Note: the PDK is modified. The flow below ran on IHP SG13G2 with a modified .lib file, in which the cells' delays, pin capacitances and power were randomly rescaled. The results are therefore not those of the original IHP SG13G2. The other PDK files (.lef, .gds, wire RC) are unchanged.

[src/rtl/comp_share_arbiter_if.sv]
// Request/result bundle between the compare clients and comp_share_arbiter.
// Requester k owns bit k of the one-hot vectors and 32-bit slice k of a_i/b_i.
interface comp_share_arbiter_if #(
  parameter int NREQ = 4
);
  localparam int IDW = $clog2(NREQ);

  logic [NREQ-1:0]    req_i;
  logic [NREQ*32-1:0] a_i;
  logic [NREQ*32-1:0] b_i;
  logic [NREQ-1:0]    gnt_o;
  logic [NREQ-1:0]    done_o;
  logic [IDW-1:0]     id_o;
  logic               bg_o;
  logic               eq_o;
  logic               sl_o;
  logic               busy_o;

  modport master (
    output req_i, a_i, b_i,
    input  gnt_o, done_o, id_o, bg_o, eq_o, sl_o, busy_o
  );

  modport slave (
    input  req_i, a_i, b_i,
    output gnt_o, done_o, id_o, bg_o, eq_o, sl_o, busy_o
  );
endinterface

[src/rtl/comp_share_arbiter.sv]
// Round-robin scheduler sharing one unsigned 32-bit cascadable comparator
// between NREQ requesters: arbitrate, latch operands, compare, return result.
module comparator_32b_io (
  input  logic [31:0] a_i,
  input  logic [31:0] b_i,
  input  logic        AbgB_i,
  input  logic        AslB_i,
  input  logic        AeqB_i,
  output logic        AbgB_o,
  output logic        AslB_o,
  output logic        AeqB_o
);
  always_comb begin
    if (a_i > b_i) begin
      {AbgB_o, AeqB_o, AslB_o} = 3'b100;
    end else if (a_i < b_i) begin
      {AbgB_o, AeqB_o, AslB_o} = 3'b001;
    end else begin
      {AbgB_o, AeqB_o, AslB_o} = {AbgB_i, AeqB_i, AslB_i};
    end
  end
endmodule

module comp_share_arbiter #(
  parameter int NREQ = 4
) (
  input  logic                  clk_i,
  input  logic                  rst_ni,
  comp_share_arbiter_if.slave   bus
);
  localparam int IDW = $clog2(NREQ);

  typedef enum logic [1:0] {
    S_IDLE,
    S_GRANT,
    S_COMPARE,
    S_DONE
  } state_e;

  state_e          state_q, state_d;
  logic [IDW-1:0]  ptr_q, ptr_d;
  logic [IDW-1:0]  id_q, id_d;
  logic [31:0]     a_q, a_d;
  logic [31:0]     b_q, b_d;
  logic            bg_q, bg_d;
  logic            eq_q, eq_d;
  logic            sl_q, sl_d;

  logic [IDW-1:0]  idx;
  logic [IDW-1:0]  win;
  logic            win_vld;
  logic            cmp_bg, cmp_eq, cmp_sl;
  logic [NREQ-1:0] id_onehot;

  // Scan upward from ptr, wrapping at NREQ-1; the first requester found wins.
  always_comb begin
    idx     = '0;
    win     = '0;
    win_vld = 1'b0;
    for (int i = 0; i < NREQ; i++) begin
      idx = IDW'((int'(ptr_q) + i) % NREQ);
      if (!win_vld && bus.req_i[idx]) begin
        win     = idx;
        win_vld = 1'b1;
      end
    end
  end

  // Only the operand registers reach the comparator, so clients may change
  // their operands as soon as the grant has been taken.
  comparator_32b_io u_cmp (
    .a_i    (a_q),
    .b_i    (b_q),
    .AbgB_i (1'b0),
    .AslB_i (1'b0),
    .AeqB_i (1'b1),
    .AbgB_o (cmp_bg),
    .AslB_o (cmp_sl),
    .AeqB_o (cmp_eq)
  );

  always_comb begin
    // NOTE: every next-state value starts as a hold of its flop, so no path
    // through the case leaves a signal unassigned and no latch is inferred.
    state_d = state_q;
    ptr_d   = ptr_q;
    id_d    = id_q;
    a_d     = a_q;
    b_d     = b_q;
    bg_d    = bg_q;
    eq_d    = eq_q;
    sl_d    = sl_q;
    unique case (state_q)
      S_IDLE: begin
        if (win_vld) begin
          id_d    = win;
          state_d = S_GRANT;
        end
      end
      S_GRANT: begin
        a_d     = bus.a_i[{id_q, 5'd0} +: 32];
        b_d     = bus.b_i[{id_q, 5'd0} +: 32];
        ptr_d   = (id_q == IDW'(NREQ - 1)) ? '0 : id_q + 1'b1;
        state_d = S_COMPARE;
      end
      S_COMPARE: begin
        bg_d    = cmp_bg;
        eq_d    = cmp_eq;
        sl_d    = cmp_sl;
        state_d = S_DONE;
      end
      S_DONE: begin
        state_d = S_IDLE;
      end
      default: state_d = S_IDLE;
    endcase
  end

  // NOTE: the operand and result registers are plain flops, not a memory, so
  // they take the reset like everything else and never start as X.
  always_ff @(posedge clk_i or negedge rst_ni) begin
    if (!rst_ni) begin
      state_q <= S_IDLE;
      ptr_q   <= '0;
      id_q    <= '0;
      a_q     <= '0;
      b_q     <= '0;
      bg_q    <= 1'b0;
      eq_q    <= 1'b0;
      sl_q    <= 1'b0;
    end else begin
      // NOTE: non-blocking updates so every flop samples pre-edge values.
      state_q <= state_d;
      ptr_q   <= ptr_d;
      id_q    <= id_d;
      a_q     <= a_d;
      b_q     <= b_d;
      bg_q    <= bg_d;
      eq_q    <= eq_d;
      sl_q    <= sl_d;
    end
  end

  assign id_onehot   = {{(NREQ-1){1'b0}}, 1'b1} << id_q;
  assign bus.gnt_o   = (state_q == S_GRANT) ? id_onehot : '0;
  assign bus.done_o  = (state_q == S_DONE)  ? id_onehot : '0;
  assign bus.id_o    = id_q;
  assign bus.bg_o    = bg_q;
  assign bus.eq_o    = eq_q;
  assign bus.sl_o    = sl_q;
  assign bus.busy_o  = (state_q != S_IDLE);
endmodule
[src/flat_wrapper.sv]
// flat-port wrapper written by rule: the top's interface ports become plain ports
module comp_share_arbiter_flat 
#(
  parameter int NREQ = 4
)
  (clk_i, rst_ni, bus_req_i, bus_a_i, bus_b_i, bus_gnt_o, bus_done_o, bus_id_o, bus_bg_o, bus_eq_o, bus_sl_o, bus_busy_o);
  comp_share_arbiter_if #(.NREQ(NREQ)) bus_i ();
  input  logic clk_i;
  input  logic rst_ni;
  input wire logic [$bits(bus_i.req_i)-1:0] bus_req_i;
  input wire logic [$bits(bus_i.a_i)-1:0] bus_a_i;
  input wire logic [$bits(bus_i.b_i)-1:0] bus_b_i;
  output wire logic [$bits(bus_i.gnt_o)-1:0] bus_gnt_o;
  output wire logic [$bits(bus_i.done_o)-1:0] bus_done_o;
  output wire logic [$bits(bus_i.id_o)-1:0] bus_id_o;
  output wire logic [$bits(bus_i.bg_o)-1:0] bus_bg_o;
  output wire logic [$bits(bus_i.eq_o)-1:0] bus_eq_o;
  output wire logic [$bits(bus_i.sl_o)-1:0] bus_sl_o;
  output wire logic [$bits(bus_i.busy_o)-1:0] bus_busy_o;
  assign bus_i.req_i = bus_req_i;
  assign bus_i.a_i = bus_a_i;
  assign bus_i.b_i = bus_b_i;
  assign bus_gnt_o = bus_i.gnt_o;
  assign bus_done_o = bus_i.done_o;
  assign bus_id_o = bus_i.id_o;
  assign bus_bg_o = bus_i.bg_o;
  assign bus_eq_o = bus_i.eq_o;
  assign bus_sl_o = bus_i.sl_o;
  assign bus_busy_o = bus_i.busy_o;
  comp_share_arbiter #(.NREQ(NREQ)) u_core (.clk_i(clk_i), .rst_ni(rst_ni), .bus(bus_i));
endmodule
[config.mk]
export PLATFORM = ihp-sg13g2
export DESIGN_NAME = comp_share_arbiter_flat
export DESIGN_NICKNAME = d
export VERILOG_FILES = /design/src/rtl/comp_share_arbiter_if.sv /design/src/rtl/comp_share_arbiter.sv /design/src/flat_wrapper.sv
export SDC_FILE = /design/constraint.sdc
export NUM_CORES = 1
export LEC_CHECK = 0
export BUFFER_PORTS_ARGS = -buffer_cell sg13g2_buf_4
export CORE_MARGIN = 20
export CORE_UTILIZATION = 40
export DETAILED_ROUTE_END_ITERATION = 7
export GPL_ROUTABILITY_DRIVEN = 0
export HOLD_SLACK_MARGIN = 0.08
export LIB_FILES = /design/modified/sg13g2_stdcell_typ_1p20V_25C.lib
export PLACE_DENSITY_LB_ADDON = 0.25
export SYNTH_ARGS = -nofsm -noshare
export SYNTH_HDL_FRONTEND = slang
export SYNTH_SLANG_ARGS = --single-unit
[constraint.sdc]
create_clock -name clk_i -period 1.7 [get_ports clk_i]
set_clock_uncertainty 0.15 [all_clocks]
set_input_delay 0.085 -clock clk_i [delete_from_list [all_inputs] [get_ports clk_i]]
set_output_delay 0.085 -clock clk_i [all_outputs]
set_load 0.02 [all_outputs]
[ihp-sg13g2_excerpts/config.mk]
# Some lines of ihp-sg13g2/config.mk
# The design's config.mk overrides what is set with ?=.
export DONT_USE_CELLS += \
sg13g2_lgcp_1 \
sg13g2_sighold \
sg13g2_slgcp_1 \
sg13g2_dfrbp_2
export CORE_MARGIN ?= 17.5
export PLACE_DENSITY ?= 0.65
export MIN_ROUTING_LAYER    ?= Metal2
export MAX_ROUTING_LAYER    ?= Metal5
[ihp-sg13g2_excerpts/tech.lef]
# Some lines of ihp-sg13g2/lef/sg13g2_tech.lef
LAYER Metal1
  TYPE ROUTING ;
  DIRECTION HORIZONTAL ;
  PITCH 0.42 ;
  WIDTH 0.16 ;
END Metal1
LAYER Metal2
  TYPE ROUTING ;
  DIRECTION VERTICAL ;
  PITCH 0.48 ;
  WIDTH 0.20 ;
END Metal2
LAYER Metal3
  TYPE ROUTING ;
  DIRECTION HORIZONTAL ;
  PITCH 0.42 ;
  WIDTH 0.20 ;
END Metal3
LAYER Metal4
  TYPE ROUTING ;
  DIRECTION VERTICAL ;
  PITCH 0.48 ;
  WIDTH 0.20 ;
END Metal4
LAYER Metal5
  TYPE ROUTING ;
  DIRECTION HORIZONTAL ;
  PITCH 0.42 ;
  WIDTH 0.20 ;
END Metal5
# Some lines of ihp-sg13g2/lef/sg13g2_stdcell.lef
SITE CoreSite
  CLASS CORE ;
  SIZE 0.48 BY 3.78 ;
END CoreSite
[ihp-sg13g2_excerpts/setRC.tcl]
# Some lines of ihp-sg13g2/setRC.tcl
# Resistance in kohm and capacitance in pF, per um of wire. Final timing uses extracted values instead.
set_layer_rc -layer Metal2 -resistance 2.53519E-03 -capacitance 1.69121E-04
set_layer_rc -layer Metal3 -resistance 1.54329E-03 -capacitance 1.82832E-04
set_layer_rc -layer Metal4 -resistance 6.31424E-04 -capacitance 1.66454E-04
set_layer_rc -layer Metal5 -resistance 6.84051E-04 -capacitance 8.57431E-05
set_wire_rc -signal -resistance 2.07259E-03 -capacitance 1.73072E-04
set_wire_rc -clock -resistance 2.48603E-03 -capacitance 1.44812E-04
[ihp-sg13g2_excerpts/modified/cells.lib]
/* modified .lib (not the original values) */
/* Excerpt of the modified library that the flow read. It holds, for a selection of cell families,
   the type with the most total area after synthesis of the first run. Some cells of the worst setup
   path after layout of the first run are included. Some of that path's arcs have their delay table,
   with only the index points near the path's slews and loads. Where several tables fit an arc's
   edges, the slowest sets its delay; tables that set no delay on this path are left out. Further
   tables are examples, with their first few index points only. Other cells, attributes and tables
   are omitted. */
/* /design/modified/sg13g2_stdcell_typ_1p20V_25C.lib (modified) */
library (sg13g2_stdcell_typ_1p20V_25C) {
  delay_model : table_lookup;
  capacitive_load_unit (1,pf);
  leakage_power_unit : "1pW";
  time_unit : "1ns";
  voltage_unit : "1V";
  input_threshold_pct_fall : 50;
  input_threshold_pct_rise : 50;
  nom_voltage : 1.2;
  output_threshold_pct_fall : 50;
  output_threshold_pct_rise : 50;
  slew_lower_threshold_pct_fall : 20;
  slew_lower_threshold_pct_rise : 20;
  slew_upper_threshold_pct_fall : 80;
  slew_upper_threshold_pct_rise : 80;
  power_lut_template (POWER_7x7ds1) {
    variable_1 : input_transition_time;
    variable_2 : total_output_net_capacitance;
  }
  lu_table_template (TIMING_DELAY_7x7ds1) {
    variable_1 : input_net_transition;
    variable_2 : total_output_net_capacitance;
  }
  power_lut_template (passive_POWER_7x1ds1) {
    variable_1 : input_transition_time;
  }
  cell (sg13g2_a221oi_1) {
    area : 14.5152;
    cell_leakage_power : 287.298;
    pin (Y) {
      direction : "output";
      function : "!((A1*A2)+(B1*B2)+C1)";
      timing () {
        related_pin : "B1";
        timing_sense : negative_unate;
        timing_type : combinational;
        when : "(A1 * !A2 * B2 * !C1)";
        cell_fall (TIMING_DELAY_7x7ds1) {
          index_1 ("0.0186, 0.0966");
          index_2 ("0.001, 0.0234");
          values ( \
            "0.0470697, 0.144759", \
            "0.0795523, 0.188353" \
          );
        }
      }
    }
    pin (A1) {
      direction : "input";
      capacitance : 0.00207658;
    }
    pin (A2) {
      direction : "input";
      capacitance : 0.00210173;
    }
    pin (B1) {
      direction : "input";
      capacitance : 0.00204717;
    }
    pin (B2) {
      direction : "input";
      capacitance : 0.00211441;
    }
    pin (C1) {
      direction : "input";
      capacitance : 0.00199913;
    }
  }
  cell (sg13g2_and4_1) {
    area : 14.5152;
    cell_leakage_power : 194.444;
    pin (X) {
      direction : "output";
      function : "(A*B*C*D)";
      timing () {
        related_pin : "A";
        timing_sense : positive_unate;
        timing_type : combinational;
        cell_rise (TIMING_DELAY_7x7ds1) {
          index_1 ("0.0186, 0.0966");
          index_2 ("0.001, 0.0234, 0.039");
          values ( \
            "0.126299, 0.218282, 0.268862", \
            "0.159685, 0.252428, 0.302919" \
          );
        }
      }
    }
    pin (A) {
      direction : "input";
      capacitance : 0.00177733;
    }
    pin (B) {
      direction : "input";
      capacitance : 0.00187184;
    }
    pin (C) {
      direction : "input";
      capacitance : 0.00186839;
    }
    pin (D) {
      direction : "input";
      capacitance : 0.00187436;
    }
  }
  cell (sg13g2_buf_1) {
    area : 7.2576;
    cell_leakage_power : 176.507;
    pin (X) {
      direction : "output";
      function : "A";
    }
    pin (A) {
      direction : "input";
      capacitance : 0.00162964;
    }
  }
  cell (sg13g2_buf_4) {
    area : 14.5152;
    pin (X) {
      direction : "output";
      function : "A";
      timing () {
        related_pin : "A";
        timing_sense : positive_unate;
        timing_type : combinational;
        cell_fall (TIMING_DELAY_7x7ds1) {
          index_1 ("0.0186, 0.0966, 0.174");
          index_2 ("0.001, 0.0936, 0.156");
          values ( \
            "0.0580735, 0.117781, 0.150715", \
            "0.0928559, 0.153501, 0.186581", \
            "0.115808, 0.178394, 0.211444" \
          );
        }
      }
    }
    pin (A) {
      direction : "input";
      capacitance : 0.00266555;
    }
  }
  cell (sg13g2_dfrbpq_1) {
    area : 48.9888;
    cell_leakage_power : 546.252;
    pin (Q) {
      direction : "output";
      function : "IQ";
      timing () {
        related_pin : "CLK";
        timing_sense : non_unate;
        timing_type : rising_edge;
        cell_rise (TIMING_DELAY_7x7ds1) {
          index_1 ("0.0186, 0.0966, 0.174");
          index_2 ("0.001, 0.0234");
          values ( \
            "0.167254, 0.237065", \
            "0.207455, 0.277881", \
            "0.234921, 0.305218" \
          );
        }
      }
    }
    pin (CLK) {
      direction : "input";
      capacitance : 0.00288047;
      internal_power () {
        rise_power (passive_POWER_7x1ds1) {
          index_1 ("0.0186, 0.0966, 0.174");
          values ( \
            "0.0133666, 0.0128992, 0.0129311" \
          );
        }
      }
    }
    pin (D) {
      direction : "input";
      capacitance : 0.0014764;
    }
    pin (RESET_B) {
      direction : "input";
      capacitance : 0.00529013;
    }
    ff (IQ,IQN) {
      clear : "RESET_B'";
      clocked_on : "CLK";
      next_state : "D";
    }
  }
  cell (sg13g2_dlygate4sd3_1) {
    area : 16.3296;
    pin (X) {
      direction : "output";
      function : "A";
      timing () {
        related_pin : "A";
        timing_sense : positive_unate;
        timing_type : combinational;
        cell_fall (TIMING_DELAY_7x7ds1) {
          index_1 ("0.0186, 0.0966");
          index_2 ("0.001, 0.0234");
          values ( \
            "0.333805, 0.406458", \
            "0.37393, 0.446561" \
          );
        }
      }
    }
    pin (A) {
      direction : "input";
      capacitance : 0.00108126;
    }
  }
  cell (sg13g2_inv_1) {
    area : 5.4432;
    cell_leakage_power : 88.2045;
    pin (Y) {
      direction : "output";
      function : "!(A)";
      timing () {
        related_pin : "A";
        timing_sense : negative_unate;
        timing_type : combinational;
        cell_rise (TIMING_DELAY_7x7ds1) {
          index_1 ("0.0186, 0.0966, 0.174");
          index_2 ("0.001, 0.0234");
          values ( \
            "0.0189195, 0.0781051", \
            "0.0366467, 0.117189", \
            "0.0455026, 0.148148" \
          );
        }
      }
    }
    pin (A) {
      direction : "input";
      capacitance : 0.00278143;
    }
  }
  cell (sg13g2_mux2_1) {
    area : 18.144;
    pin (X) {
      direction : "output";
      function : "(!S*A0)+(S*A1)";
      timing () {
        related_pin : "A1";
        timing_sense : positive_unate;
        timing_type : combinational;
        cell_fall (TIMING_DELAY_7x7ds1) {
          index_1 ("0.0186, 0.0966");
          index_2 ("0.001, 0.0234, 0.039");
          values ( \
            "0.0698353, 0.123673, 0.150685", \
            "0.092646, 0.147195, 0.174347" \
          );
        }
      }
    }
    pin (A0) {
      direction : "input";
      capacitance : 0.00228005;
    }
    pin (A1) {
      direction : "input";
      capacitance : 0.00236538;
    }
    pin (S) {
      direction : "input";
      capacitance : 0.00414125;
    }
  }
  cell (sg13g2_mux4_1) {
    area : 38.1024;
    cell_leakage_power : 516.122;
    pin (X) {
      direction : "output";
      function : "(A0*(!S0*!S1))+(A1*(S0*!S1))+(A2*(!S0*S1))+(A3*(S0*S1))";
      internal_power () {
        related_pin : "S1";
        rise_power (POWER_7x7ds1) {
          index_1 ("0.0186, 0.0966");
          index_2 ("0.001, 0.0234, 0.039");
          values ( \
            "0.00989051, 0.0102884, 0.0103492", \
            "0.0102807, 0.0107627, 0.0107944" \
          );
        }
      }
    }
    pin (A0) {
      direction : "input";
      capacitance : 0.00228157;
    }
    pin (A1) {
      direction : "input";
      capacitance : 0.00226299;
    }
    pin (A2) {
      direction : "input";
      capacitance : 0.00228046;
    }
    pin (A3) {
      direction : "input";
      capacitance : 0.0023311;
    }
    pin (S0) {
      direction : "input";
      capacitance : 0.006764;
    }
    pin (S1) {
      direction : "input";
      capacitance : 0.0041148;
    }
  }
  cell (sg13g2_nand2b_1) {
    area : 9.072;
    cell_leakage_power : 222.509;
    pin (Y) {
      direction : "output";
      function : "!(!A_N*B)";
      timing () {
        related_pin : "A_N";
        timing_sense : positive_unate;
        timing_type : combinational;
        cell_fall (TIMING_DELAY_7x7ds1) {
          index_1 ("0.0186, 0.0966");
          index_2 ("0.001, 0.0234");
          values ( \
            "0.0582648, 0.147578", \
            "0.088218, 0.178083" \
          );
        }
      }
    }
    pin (A_N) {
      direction : "input";
      capacitance : 0.00228702;
    }
    pin (B) {
      direction : "input";
      capacitance : 0.00308588;
    }
  }
  cell (sg13g2_nor2b_1) {
    area : 9.072;
    cell_leakage_power : 230.557;
    pin (Y) {
      direction : "output";
      function : "!(A+!B_N)";
      timing () {
        related_pin : "A";
        timing_sense : negative_unate;
        timing_type : combinational;
        cell_rise (TIMING_DELAY_7x7ds1) {
          index_1 ("0.0186, 0.0966, 0.174");
          index_2 ("0.001, 0.0234, 0.039");
          values ( \
            "0.0310834, 0.147917, 0.227265", \
            "0.0512636, 0.178957, 0.258406", \
            "0.0621423, 0.208386, 0.289088" \
          );
        }
      }
    }
    pin (A) {
      direction : "input";
      capacitance : 0.00239725;
    }
    pin (B_N) {
      direction : "input";
      capacitance : 0.00185806;
    }
  }
  cell (sg13g2_o21ai_1) {
    area : 9.072;
    cell_leakage_power : 188.694;
    pin (Y) {
      direction : "output";
      function : "!((A1+A2)*B1)";
      timing () {
        related_pin : "A2";
        timing_sense : negative_unate;
        timing_type : combinational;
        cell_rise (TIMING_DELAY_7x7ds1) {
          index_1 ("0.0186, 0.0966");
          index_2 ("0.001, 0.0234");
          values ( \
            "0.0502961, 0.186073", \
            "0.0755918, 0.216713" \
          );
        }
      }
      internal_power () {
        related_pin : "B1";
        rise_power (POWER_7x7ds1) {
          index_1 ("0.0186, 0.0966");
          index_2 ("0.001, 0.0234");
          values ( \
            "0.00334871, 0.0043642", \
            "0.00304545, 0.0038975" \
          );
        }
      }
    }
    pin (A1) {
      direction : "input";
      capacitance : 0.00310183;
    }
    pin (A2) {
      direction : "input";
      capacitance : 0.00307335;
    }
    pin (B1) {
      direction : "input";
      capacitance : 0.00295286;
    }
  }
  cell (sg13g2_or2_1) {
    area : 9.072;
    cell_leakage_power : 242.428;
    pin (X) {
      direction : "output";
      function : "(A+B)";
      timing () {
        related_pin : "A";
        timing_sense : positive_unate;
        timing_type : combinational;
        cell_rise (TIMING_DELAY_7x7ds1) {
          index_1 ("0.0186, 0.0966, 0.174");
          index_2 ("0.001, 0.0234");
          values ( \
            "0.0529847, 0.115001", \
            "0.0879186, 0.150426", \
            "0.110447, 0.173772" \
          );
        }
      }
    }
    pin (A) {
      direction : "input";
      capacitance : 0.00180219;
    }
    pin (B) {
      direction : "input";
      capacitance : 0.0016769;
    }
  }
  cell (sg13g2_xnor2_1) {
    area : 14.5152;
    cell_leakage_power : 303.837;
    pin (Y) {
      direction : "output";
      function : "!(A^B)";
      timing () {
        related_pin : "A";
        timing_sense : non_unate;
        timing_type : combinational;
        cell_rise (TIMING_DELAY_7x7ds1) {
          index_1 ("0.0186, 0.0966");
          index_2 ("0.001, 0.0234, 0.039");
          values ( \
            "0.0576599, 0.1976, 0.292928", \
            "0.0868541, 0.231698, 0.327412" \
          );
        }
      }
    }
    pin (A) {
      direction : "input";
      capacitance : 0.00399147;
    }
    pin (B) {
      direction : "input";
      capacitance : 0.0036127;
    }
  }
}
Results with the modified .lib:
== Word level (Yosys, flattened, before mapping) ==
Cells that the tools add are included.
W data, S select, Z words.
Operators by class
  add/sub/neg operators: 4
  $lt $le $gt $ge: 6
  equal/unequal tests: 5
  shift-type cells: 3
  muxes and demuxes: 26
  reduce and logical (&&, ||, !) cells: 9
Operators by type and width (count)
  $shiftx A128 B8 Y32: 2
  $gt A32 B32 Y1: 1
  $lt A32 B32 Y1: 1
  $mux W1: 13
  $lt A2 B3 Y1 const B: 4
  $mux W2: 6
  $bmux W1 S2: 4
  $mux W4: 2
  $pmux W2 S4: 1
  $eq A2 B2 Y1 const B: 3
  $add A2 B1 Y2 const B: 2
  $add A2 B2 Y2 const B: 2
  $shl A1 B2 Y4 const A: 1
  $logic_and A1 B1 Y1: 3
  $logic_not A1 Y1: 3
  $eq A2 B1 Y1 const B: 1
  $logic_not A2 Y1: 1
  $ne A2 B1 Y1 const B: 1
  $reduce_and A2 Y1: 1
  $reduce_bool A2 Y1: 1
Storage, ports and cells
  flip-flop bits (word level): 73
  input port bits: 262
  output and inout port bits: 14
  logic and storage cells: 61

== Logic depth before layout (Yosys ltp) ==
Gate-level depths: netlist of the first run.
  depth in word-level cells: 14
  depth in mapped cells: 7
  depth with buffers taken out: 7

== Cells and area by module ==
From an unflattened synthesis of the first run, not the netlist that was laid out.
Unflattened totals
  cell total of the unflattened synthesis: 426
  area, all modules: 9632.6 sq um
Modules (own cells, without submodules)
  comp_share_arbiter: times used 1, cells each 283, area an instance 8164.8 sq um, seq. area each 3576.2 sq um
  comparator_32b_io: times used 1, cells each 143, area an instance 1467.8 sq um, seq. area each 0.0 sq um

== Least setup slack after synthesis of the first run ==
OpenSTA, ideal clock, no wires.
  path kind: register to register
  start point: reg u_core.a_q[30]
  end point: reg u_core.sl_q (netlist: u_core.bus.sl_o)
  library setup time: 0.128 ns
  arrival: 1.077 ns
  required time: 1.422 ns
  setup slack: 0.345 ns
  stages on the path, launching flop included: 8
  path buffers: 0
  clock period less this slack: 1.355 ns
  path through: dfrbpq_1 -> xnor2_1 -> nand4_1 -> nor4_2 -> and4_1 -> and4_1 -> a221oi_1 -> a21o_1
On the way
  cells in the longest elaborated chain, start to end: 3
  elaborated cells between the ends (all ways): 4
  those cells by class: order compare: 2; mux: 2
RTL lines
  start, declared: RTL line comp_share_arbiter.sv:43  | logic [31:0] a_q, a_d;
  start signal, assigned: RTL line comp_share_arbiter.sv:126  | a_q <= '0;
  start signal, assigned: RTL line comp_share_arbiter.sv:136  | a_q <= a_d;
  $lt A32 B32 Y1: RTL line comp_share_arbiter.sv:16  | end else if (a_i < b_i) begin
  $mux W1: RTL line comp_share_arbiter.sv:16
  $mux W1 (*): RTL line comp_share_arbiter.sv:14  | if (a_i > b_i) begin
  end signal, assigned: RTL line comp_share_arbiter.sv:140  | sl_q <= sl_d;
  end, declared: RTL line comp_share_arbiter.sv:47  | logic sl_q, sl_d;
Mark *: on every way between the ends. The rest lies on a longest branch, timed or not.
A chain may end at the register's enable or synchronous reset.

== Final worst setup path of the first run ==
  start point: in bus_req_i[3]
  end point: reg u_core.id_q[1] (netlist: u_core.bus.id_o[1])
On the way
  cells in the longest elaborated chain, start to end: 13
  elaborated cells between the ends (all ways): 23
  those cells by class: mux: 16; reduce/logical: 7
RTL lines
  start, declared: RTL line flat_wrapper.sv:10  | input wire logic [$bits(bus_i.req_i)-1:0] bus_req_i;
  $bmux W1 S2: RTL line comp_share_arbiter.sv:62  | if (!win_vld && bus.req_i[idx]) begin
  $mux W1 (not written as such): RTL line comp_share_arbiter.sv:62
  $mux W1: RTL line comp_share_arbiter.sv:62
  $logic_not A1 Y1: RTL line comp_share_arbiter.sv:62
  $logic_and A1 B1 Y1: RTL line comp_share_arbiter.sv:62
  $mux W1: RTL line comp_share_arbiter.sv:62
  $logic_not A1 Y1: RTL line comp_share_arbiter.sv:62
  $logic_and A1 B1 Y1: RTL line comp_share_arbiter.sv:62
  $mux W1: RTL line comp_share_arbiter.sv:62
  $logic_not A1 Y1: RTL line comp_share_arbiter.sv:62
  $logic_and A1 B1 Y1: RTL line comp_share_arbiter.sv:62
  $mux W1: RTL line comp_share_arbiter.sv:62
  $reduce_and A2 Y1 (no line)
  end signal, assigned: RTL line comp_share_arbiter.sv:135  | id_q <= id_d;
  end, declared: RTL line comp_share_arbiter.sv:42  | logic [IDW-1:0] id_q, id_d;
Parallel ways exist; a longest one is shown, timed or not. The select of a mux whose other input is x is not followed.

== The excerpt's cells in the synthesized netlist of the first run ==
Cells by type
  dfrbpq_1: count 73, total area 3576.2 sq um
  mux4_1: count 64, total area 2438.6 sq um
  mux2_1: count 54, total area 979.8 sq um
  o21ai_1: count 29, total area 263.1 sq um
  nand2b_1: count 27, total area 244.9 sq um
  buf_1: count 29, total area 210.5 sq um
  nor2b_1: count 21, total area 190.5 sq um
  xnor2_1: count 9, total area 130.6 sq um
  a221oi_1: count 7, total area 101.6 sq um
  inv_1: count 13, total area 70.8 sq um
  and4_1: count 2, total area 29.0 sq um
  or2_1: count 3, total area 27.2 sq um
  types not in the excerpt (14): count 83, total area 789.2 sq um
  total: count 414, total area 9052.0 sq um

== Cell delays on the worst setup path of the routed design of the first run ==
Extracted parasitics: loads include the wires, and delays are computed at the effective capacitance, not at the whole load.
Start of the path
  path kind: input to register
  input arrival: 0.0850 ns
Arcs
  dlygate4sd3_1: pins A->X, transitions fall->fall, input wire delay 0.0000 ns, slew at the input 0.0001 ns, fanout 1, load 0.0063 pF, arc delay 0.3415 ns
  buf_4: pins A->X, transitions fall->fall, input wire delay 0.0001 ns, slew at the input 0.0428 ns, fanout 5, load 0.0171 pF, arc delay 0.0792 ns
  nand2b_1: pins A_N->Y, transitions fall->fall, input wire delay 0.0002 ns, slew at the input 0.0261 ns, fanout 2, load 0.0072 pF, arc delay 0.0860 ns
  o21ai_1: pins A2->Y, transitions fall->rise, input wire delay 0.0000 ns, slew at the input 0.0564 ns, fanout 1, load 0.0046 pF, arc delay 0.0849 ns
  a221oi_1: pins B1->Y, transitions rise->fall, input wire delay 0.0000 ns, slew at the input 0.0730 ns, fanout 1, load 0.0034 pF, arc delay 0.0810 ns
  dlygate4sd3_1: pins A->X, transitions fall->fall, input wire delay 0.0000 ns, slew at the input 0.0721 ns, fanout 1, load 0.0032 pF, arc delay 0.3684 ns
  mux2_1: pins A1->X, transitions fall->fall, input wire delay 0.0000 ns, slew at the input 0.0348 ns, fanout 1, load 0.0015 pF, arc delay 0.0758 ns
  dlygate4sd3_1: pins A->X, transitions fall->fall, input wire delay 0.0000 ns, slew at the input 0.0226 ns, fanout 1, load 0.0017 pF, arc delay 0.3382 ns
End of the path
  arrival: 1.5405 ns
  required time: 1.6554 ns
  setup slack: 0.1148 ns

Results with the modified .lib:
==> results of run 1 <==
cells by family after synthesis:
group	synth area share, %
AOI/OAI and AO/OA	5.63
xor gates and xnor gates	2.24
buffers and inverters	3.11
DFF	39.5
muxes	38.0
and+or+nand+nor	11.5
power by group:
group | internal [W] | switching [W]
clock network | 0.00181 | 0.000547
logic | 0.00525 | 0.00178
registers | 0.00431 | 0.000469
how the worst max path moves through the flow:
stage / to / slack [ps] / cells past startpoint
after global routing: u_core.a_q[13] / 30 / 5
after floorplan: u_core.bus.sl_o / 350 / 7
after detailed placement: u_core.bus.sl_o / 170 / 7
final: u_core.bus.id_o[1] / 110 / 8
after global placement: u_core.bus.sl_o / 200 / 7
after CTS: u_core.b_q[27] / 20 / 6
metrics by stage:
stage	cell area (um^2)	instances
after global placement	13300	720
final	16300	881
after global routing	16300	881
after floorplan	9050	414
after CTS	16300	881
after detailed placement	13300	720
critical path: cells and delay by family:
family / cells / cell delay, ps
AOI/OAI and AO/OA: 2 / 160
muxes: 1 / 80
and+or+nand+nor: 1 / 90
buffers and inverters: 4 / 1130
state kept, by name (all words and copies together), names as in the netlist:
signal and cells:
u_core.bus.bg_o 1, u_core.bus.eq_o 1, u_core.bus.sl_o 1, u_core.a_q 32, u_core.b_q 32, u_core.ptr_q 2
u_core.state_q 2, u_core.bus.id_o 2
layer usage:
metal	share of wire [%]	up-vias	routed length, um
Metal4	1.7	0	477
Metal3	41	83	11600
Metal5	0	-	0
Metal1	-	2638	-
Metal2	57	2290	16200
Yosys cell counts, drive strengths merged:
cell type   n  area (um^2)
nor4       10          120
and4        2         29.0
nor2b      21          191
mux2       55         1000
nand3b      1         12.7
and2        2         18.1
mux4       64         2440
nor3        7         63.5
nand3       4         36.3
a21oi       5         45.4
inv        13         70.8
or2         3         27.2
o21ai      29          263
a22oi       1         10.8
nand4       3         32.7
xnor2       9          131
nand2b     27          245
xor2        5         72.6
a21o        7         88.9
a221oi      7          102
nand2      22          160
nor2       15          109
dfrbpq     73         3580
buf        29          210
repair_timing:
item                                    in CTS  in global routing
endpoints found under the setup margin       0                 25
gates resized for setup                      0                  1
hold buffers                               137                  0
hold endpoints to repair                    78                  0
cell type report:
class / count / area, um^2 / share of cell area (%)
clock inverters: 7 / 38.1 / 0.233
clock buffers: 17 / 749 / 4.59
multi-input cells: 299 / 5190 / 31.8
inverters: 13 / 70.8 / 0.434
repair buffers: 472 / 6690 / 41.0
flip-flops and latches: 73 / 3580 / 21.9
==> out/metrics.csv, run 1 <==
stage;metric;value;unit
grt;vias in the first global route;5550;
final_layout;fillcell total;865;
worst_setup_path;Setup crit start;bus_req_i[3];
run_status;failing checks;fanout limit;
floorplan;DIE WIDTH;190;um
synth;Avg Inst Size Synth;21.9;um^2
power;maximum VDD drop;10900;uV
clock_tree;post-CTS setup buffers;0;
placement;post-place setup slack;166;ps
clock_tree;clock tree buffer depth;2;
power;Power Density;868;nW/um^2
route;ANT nets after route;0;
final_layout;share of cells above drive strength 1;35.1;%
floorplan;Core ar.;22100;um^2
worst_setup_path;startpoint types;input port;
worst_setup_path;WS Path Type;input port to register;
route;Residual DRC;0;
worst_setup_path;Reg2Reg Launch Point;u_core.bus.id_o[0];
worst_setup_path;crit path max fanout;5;
placement;dpl hpwl;21.5;mm
final_layout;Nets;1138;
clock_tree;CTS buffer count;17;
worst_setup_path;crit path DAT;1540;ps
floorplan;Initial Utilization;40.9;%
worst_setup_path;Crit-path slowest cell;dlygate4sd3_1;
sta;unrepaired setup endpoints after global routing;false;
synth;flip-flop and latch count after synthesis;73;
worst_setup_path;most frequent CP cell;dlygate4sd3_1;
clock_tree;Clock Pin Slew Worst Setup and Hold Paths;20;ps
final_layout;post-layout util;73.7;%
synth;Ys Warns;1;
route;wire length per cell;32.2;um
grt;Metal4 GRT Util;0.136;%
final_layout;area delta synth->final;80.3;%
sta;fmax;631;MHz
route;Via Count;5011;
sta;crit share post-route;93.2;%
worst_setup_path;RR Endpoint;u_core.b_q[13];
sta;Final Hold Slack;150;ps
run_status;status;finished with violations;
grt;first-pass GRT wire length;42.3;mm
sta;Slew Limit Fails;0;
route;First-pass DRT Iterations;4;
grt;initial antenna violation count;0;
grt;GRT Util Overall;10.4;%
final_layout;Antenna Cells;0;
synth;register area share after synthesis;39.5;%
worst_setup_path;critical-path cell list;dlygate4sd3_1 > buf_4 > nand2b_1 > o21ai_1 > a221oi_1 > dlygate4sd3_1 > mux2_1 > dlygate4sd3_1;
clock_tree;worst skew pair latency;230;ps
final_layout;most frequent cells in the layout;buf_4, dlygate4sd3_1, dfrbpq_1, mux4_1, mux2_1;
worst_setup_path;worst reg2reg path depth;5;
floorplan;Die Y;190;um
min_path;worst hold path startpoint;u_core.ptr_q[0];
grt;Metal3 Use GR;15.2;%
synth;syn_nets;676;
final_layout;commonest non-fill, non-tap cell in the layout;buf_4;
clock_tree;CTS H-tree lvls;4;
worst_setup_path;largest stage delay on the critical path;370;ps
grt;Metal2 Usage GRT;27.6;%
sta;Slew HR;89.1;%
synth;distinct cell type count after synthesis;26;
synth;Post-Syn Area;9050;um^2
grt;largest net degree at the start of global routing;17;
floorplan;Tap Cells;0;
worst_setup_path;CP endpoint kind;register;
grt;grt ovf;0;
synth;Gate Count Post-Synth;414;
sta;Worst Max-Slew Pin Slew;272;ps
grt;grt peak-use layer;Metal2;
route;drt via density;5.69;
placement;port bufs;275;
sta;# setup viols final;0;
sta;Final Hold Viols;0;
route;final wirelength;28.3;mm
sta;Final WS setup;115;ps
clock_tree;CTS tree;done;
floorplan;IO Pins;276;
worst_setup_path;worst endpoint required time;1660;ps
power;LEAKAGE;842;nW
sta;Setup TNS Final;0;ps
floorplan;die footprint;36300;um^2
worst_setup_path;R2R setup slack;130;ps
clock_tree;root buf cell;buf_8;
power;Tot Pwr;0.0142;W
sta;max-fanout violation count;1;
min_path;worst min-delay path class;register to register;
min_path;Worst Hold Depth;2;
clock_tree;clk sinks;73;
route;DR iter-0 viols;235;
run;Max-Cap Viols;0;
min_path;Hold Path Sink;u_core.ptr_q[0];
floorplan;Rows;39;
sta;clock period minus worst slack;1590;ps
(Power assumes the default switching activity.)
==> inputs of run 2 (changes only) <==
--- a/config.mk
+++ b/config.mk
@@ -6,6 +6,7 @@
 export NUM_CORES = 1
 export LEC_CHECK = 0
 export BUFFER_PORTS_ARGS = -buffer_cell sg13g2_buf_4
+export CORE_ASPECT_RATIO = 1.25
 export CORE_MARGIN = 20
 export CORE_UTILIZATION = 40
 export DETAILED_ROUTE_END_ITERATION = 7
Results with the modified .lib:
==> out/metrics.csv, run 2 (synthesis gave the netlist of run 1 again) <==
stage;metric;value;unit;change
clock_tree;clock tree buffer depth;2;;unchanged
final_layout;Antenna Cells;0;;unchanged
sta;clock period minus worst slack;1610;ps;+23.9 ps
sta;unrepaired setup endpoints after global routing;false;;
sta;fmax;621;MHz;-1.5%
grt;grt ovf;0;;unchanged
route;DR iter-0 viols;159;;-32%
route;wire length per cell;33.0;um;+2.7%
floorplan;Tap Cells;0;;unchanged
sta;# setup viols final;0;;unchanged
floorplan;Core ar.;21800;um^2;-1.7%
min_path;worst min-delay path class;register to register;;
final_layout;most frequent cells in the layout;buf_4, dlygate4sd3_1, dfrbpq_1, mux4_1, mux2_1;;
route;drt via density;5.80;;+2.0%
floorplan;die footprint;36300;um^2;+0.20%
placement;DP Cell Count;719;;-0.14%
sta;Final WS setup;90.9;ps;-23.9 ps
worst_setup_path;CP endpoint kind;register;;
run_status;failing checks;fanout limit;;
worst_setup_path;most frequent CP cell;buf_2;;
run;Max-Cap Viols;0;;unchanged
sta;Slew HR;86.6;%;-2.5 points
power;maximum VDD drop;12700;uV;+16%
worst_setup_path;RR Endpoint;u_core.a_q[17];;
final_layout;Final Instance Area;16300;um^2;about the same
worst_setup_path;Crit-path slowest cell;dlygate4sd3_1;;
power;LEAKAGE;806;nW;-4.2%
worst_setup_path;Reg2Reg Launch Point;u_core.bus.id_o[1];;
sta;Slew Limit Fails;0;;unchanged
clock_tree;CTS buffer count;17;;unchanged
clock_tree;worst skew pair latency;230;ps;about the same
floorplan;Die Y;208;um;+9.3%
final_layout;area delta synth->final;80.3;%;about the same
min_path;Hold Path Sink;u_core.ptr_q[0];;
min_path;Worst Hold Depth;2;;unchanged
clock_tree;clk sinks;73;;unchanged
worst_setup_path;startpoint types;register;;
grt;GRT Util Overall;10.8;%;+0.49 points
final_layout;Layout Cells excl Fill;881;;unchanged
placement;post-place setup slack;160;ps;-6.18 ps
route;final wirelength;29.1;mm;+2.7%
final_layout;Nets;1138;;unchanged
clock_tree;CTS tree;done;;
grt;first-pass GRT wire length;43.1;mm;+1.9%
run_status;status;finished with violations;;
route;ANT nets after route;0;;unchanged
clock_tree;root buf cell;buf_8;;
clock_tree;Clock Pin Slew Worst Setup and Hold Paths;20;ps;about the same
floorplan;IO Pins;276;;unchanged
min_path;worst hold path startpoint;u_core.ptr_q[0];;
worst_setup_path;R2R setup slack;90;ps;-40 ps
route;Residual DRC;0;;unchanged
sta;max-fanout violation count;1;;unchanged
power;Tot Pwr;0.0141;W;-0.56%
sta;crit share post-route;94.7;%;+1.4 points
grt;largest net degree at the start of global routing;17;;unchanged
final_layout;Regs by FF count;u_core.a_q x32, u_core.b_q x32;;
worst_setup_path;worst endpoint required time;1650;ps;about the same
route;Via Count;5111;;+2.0%
placement;dpl cell area;13300;um^2;about the same
placement;dpl hpwl;22.8;mm;+6.3%
worst_setup_path;largest stage delay on the critical path;350;ps;-20 ps
final_layout;commonest non-fill, non-tap cell in the layout;buf_4;;
power;Power Density;863;nW/um^2;-0.58%
sta;Worst Max-Slew Pin Slew;335;ps;+62.5 ps
sta;Final Hold Viols;0;;unchanged
worst_setup_path;critical-path cell list;buf_2 > buf_2 > buf_1 > mux4_1 > mux2_1 > dlygate4sd3_1;;
grt;initial antenna violation count;0;;unchanged
grt;vias in the first global route;5627;;+1.4%
worst_setup_path;WS Path Type;register to register;;
route;First-pass DRT Iterations;4;;unchanged
worst_setup_path;worst reg2reg path depth;6;;+1
placement;port bufs;275;;unchanged
worst_setup_path;crit path max fanout;8;;+3
floorplan;Initial Utilization;41.6;%;+0.72 points
clock_tree;CTS H-tree lvls;4;;unchanged
final_layout;share of cells above drive strength 1;34.7;%;-0.34 points
final_layout;fillcell total;830;;-4.0%
floorplan;Rows;43;;+10%
floorplan;DIE WIDTH;175;um;-8.3%
sta;Setup TNS Final;0;ps;unchanged
clock_tree;post-CTS setup buffers;0;;unchanged
worst_setup_path;crit path DAT;1560;ps;+20 ps
-- run 2: timing repair --
item,CTS,global route
setup endpoints to repair,0,33
hold endpoints to repair,83,0
gates resized for setup,0,1
hold buffers,138,0
-- run 2: layout make-up --
cell class              instances  area [um^2]  area share (%)
multi-input cells             299         5190            31.8
repair buffers                472         6690            41.0
clock inverters                 7         38.1           0.233
flip-flops and latches         73         3580            21.9
clock buffers                  17          749            4.59
inverters                      13         70.8           0.433
-- run 2: how the worst max path moves through the flow --
stage	start	cells after the start	slack (ps)	end
after floorplan	u_core.a_q[30]	7	350	u_core.bus.sl_o
after detailed placement	u_core.a_q[30]	7	160	u_core.bus.sl_o
after CTS	u_core.bus.id_o[1]	6	3	u_core.a_q[18]
after global routing	u_core.bus.id_o[1]	6	10	u_core.a_q[18]
final	u_core.bus.id_o[1]	6	90	u_core.a_q[17]
after global placement	u_core.a_q[30]	7	190	u_core.bus.sl_o
-- run 2: critical path, delay by kind of cell (launching register included) --
| family | cells | cell delay [ps] |
|---|---|---|
| mux | 2 | 260 |
| buf+inv | 4 | 800 |
| flops | 1 | 270 |
-- run 2: layer usage --
| metal | vias to the layer above | track usage [%] | wire length, um |
|---|---|---|---|
| Metal5 | - | 0 | 0 |
| Metal4 | 0 | 0.140 | 637 |
| Metal3 | 104 | 15.3 | 11700 |
| Metal2 | 2372 | 29.9 | 16700 |
| Metal1 | 2635 | - | - |
-- run 2: power breakdown --
group / internal, W / switching, W
sequential: 0.00431 / 0.000442
combinational: 0.00519 / 0.00180
clock: 0.00181 / 0.000527
-- run 2: stage by stage --
stage	utilization [%]	hold slack (ps)
CTS	75.0	151
global route	75.0	162
finish	75.0	148
floorplan	-	38.8
global placement	61.0	140
detailed placement	61.0	143
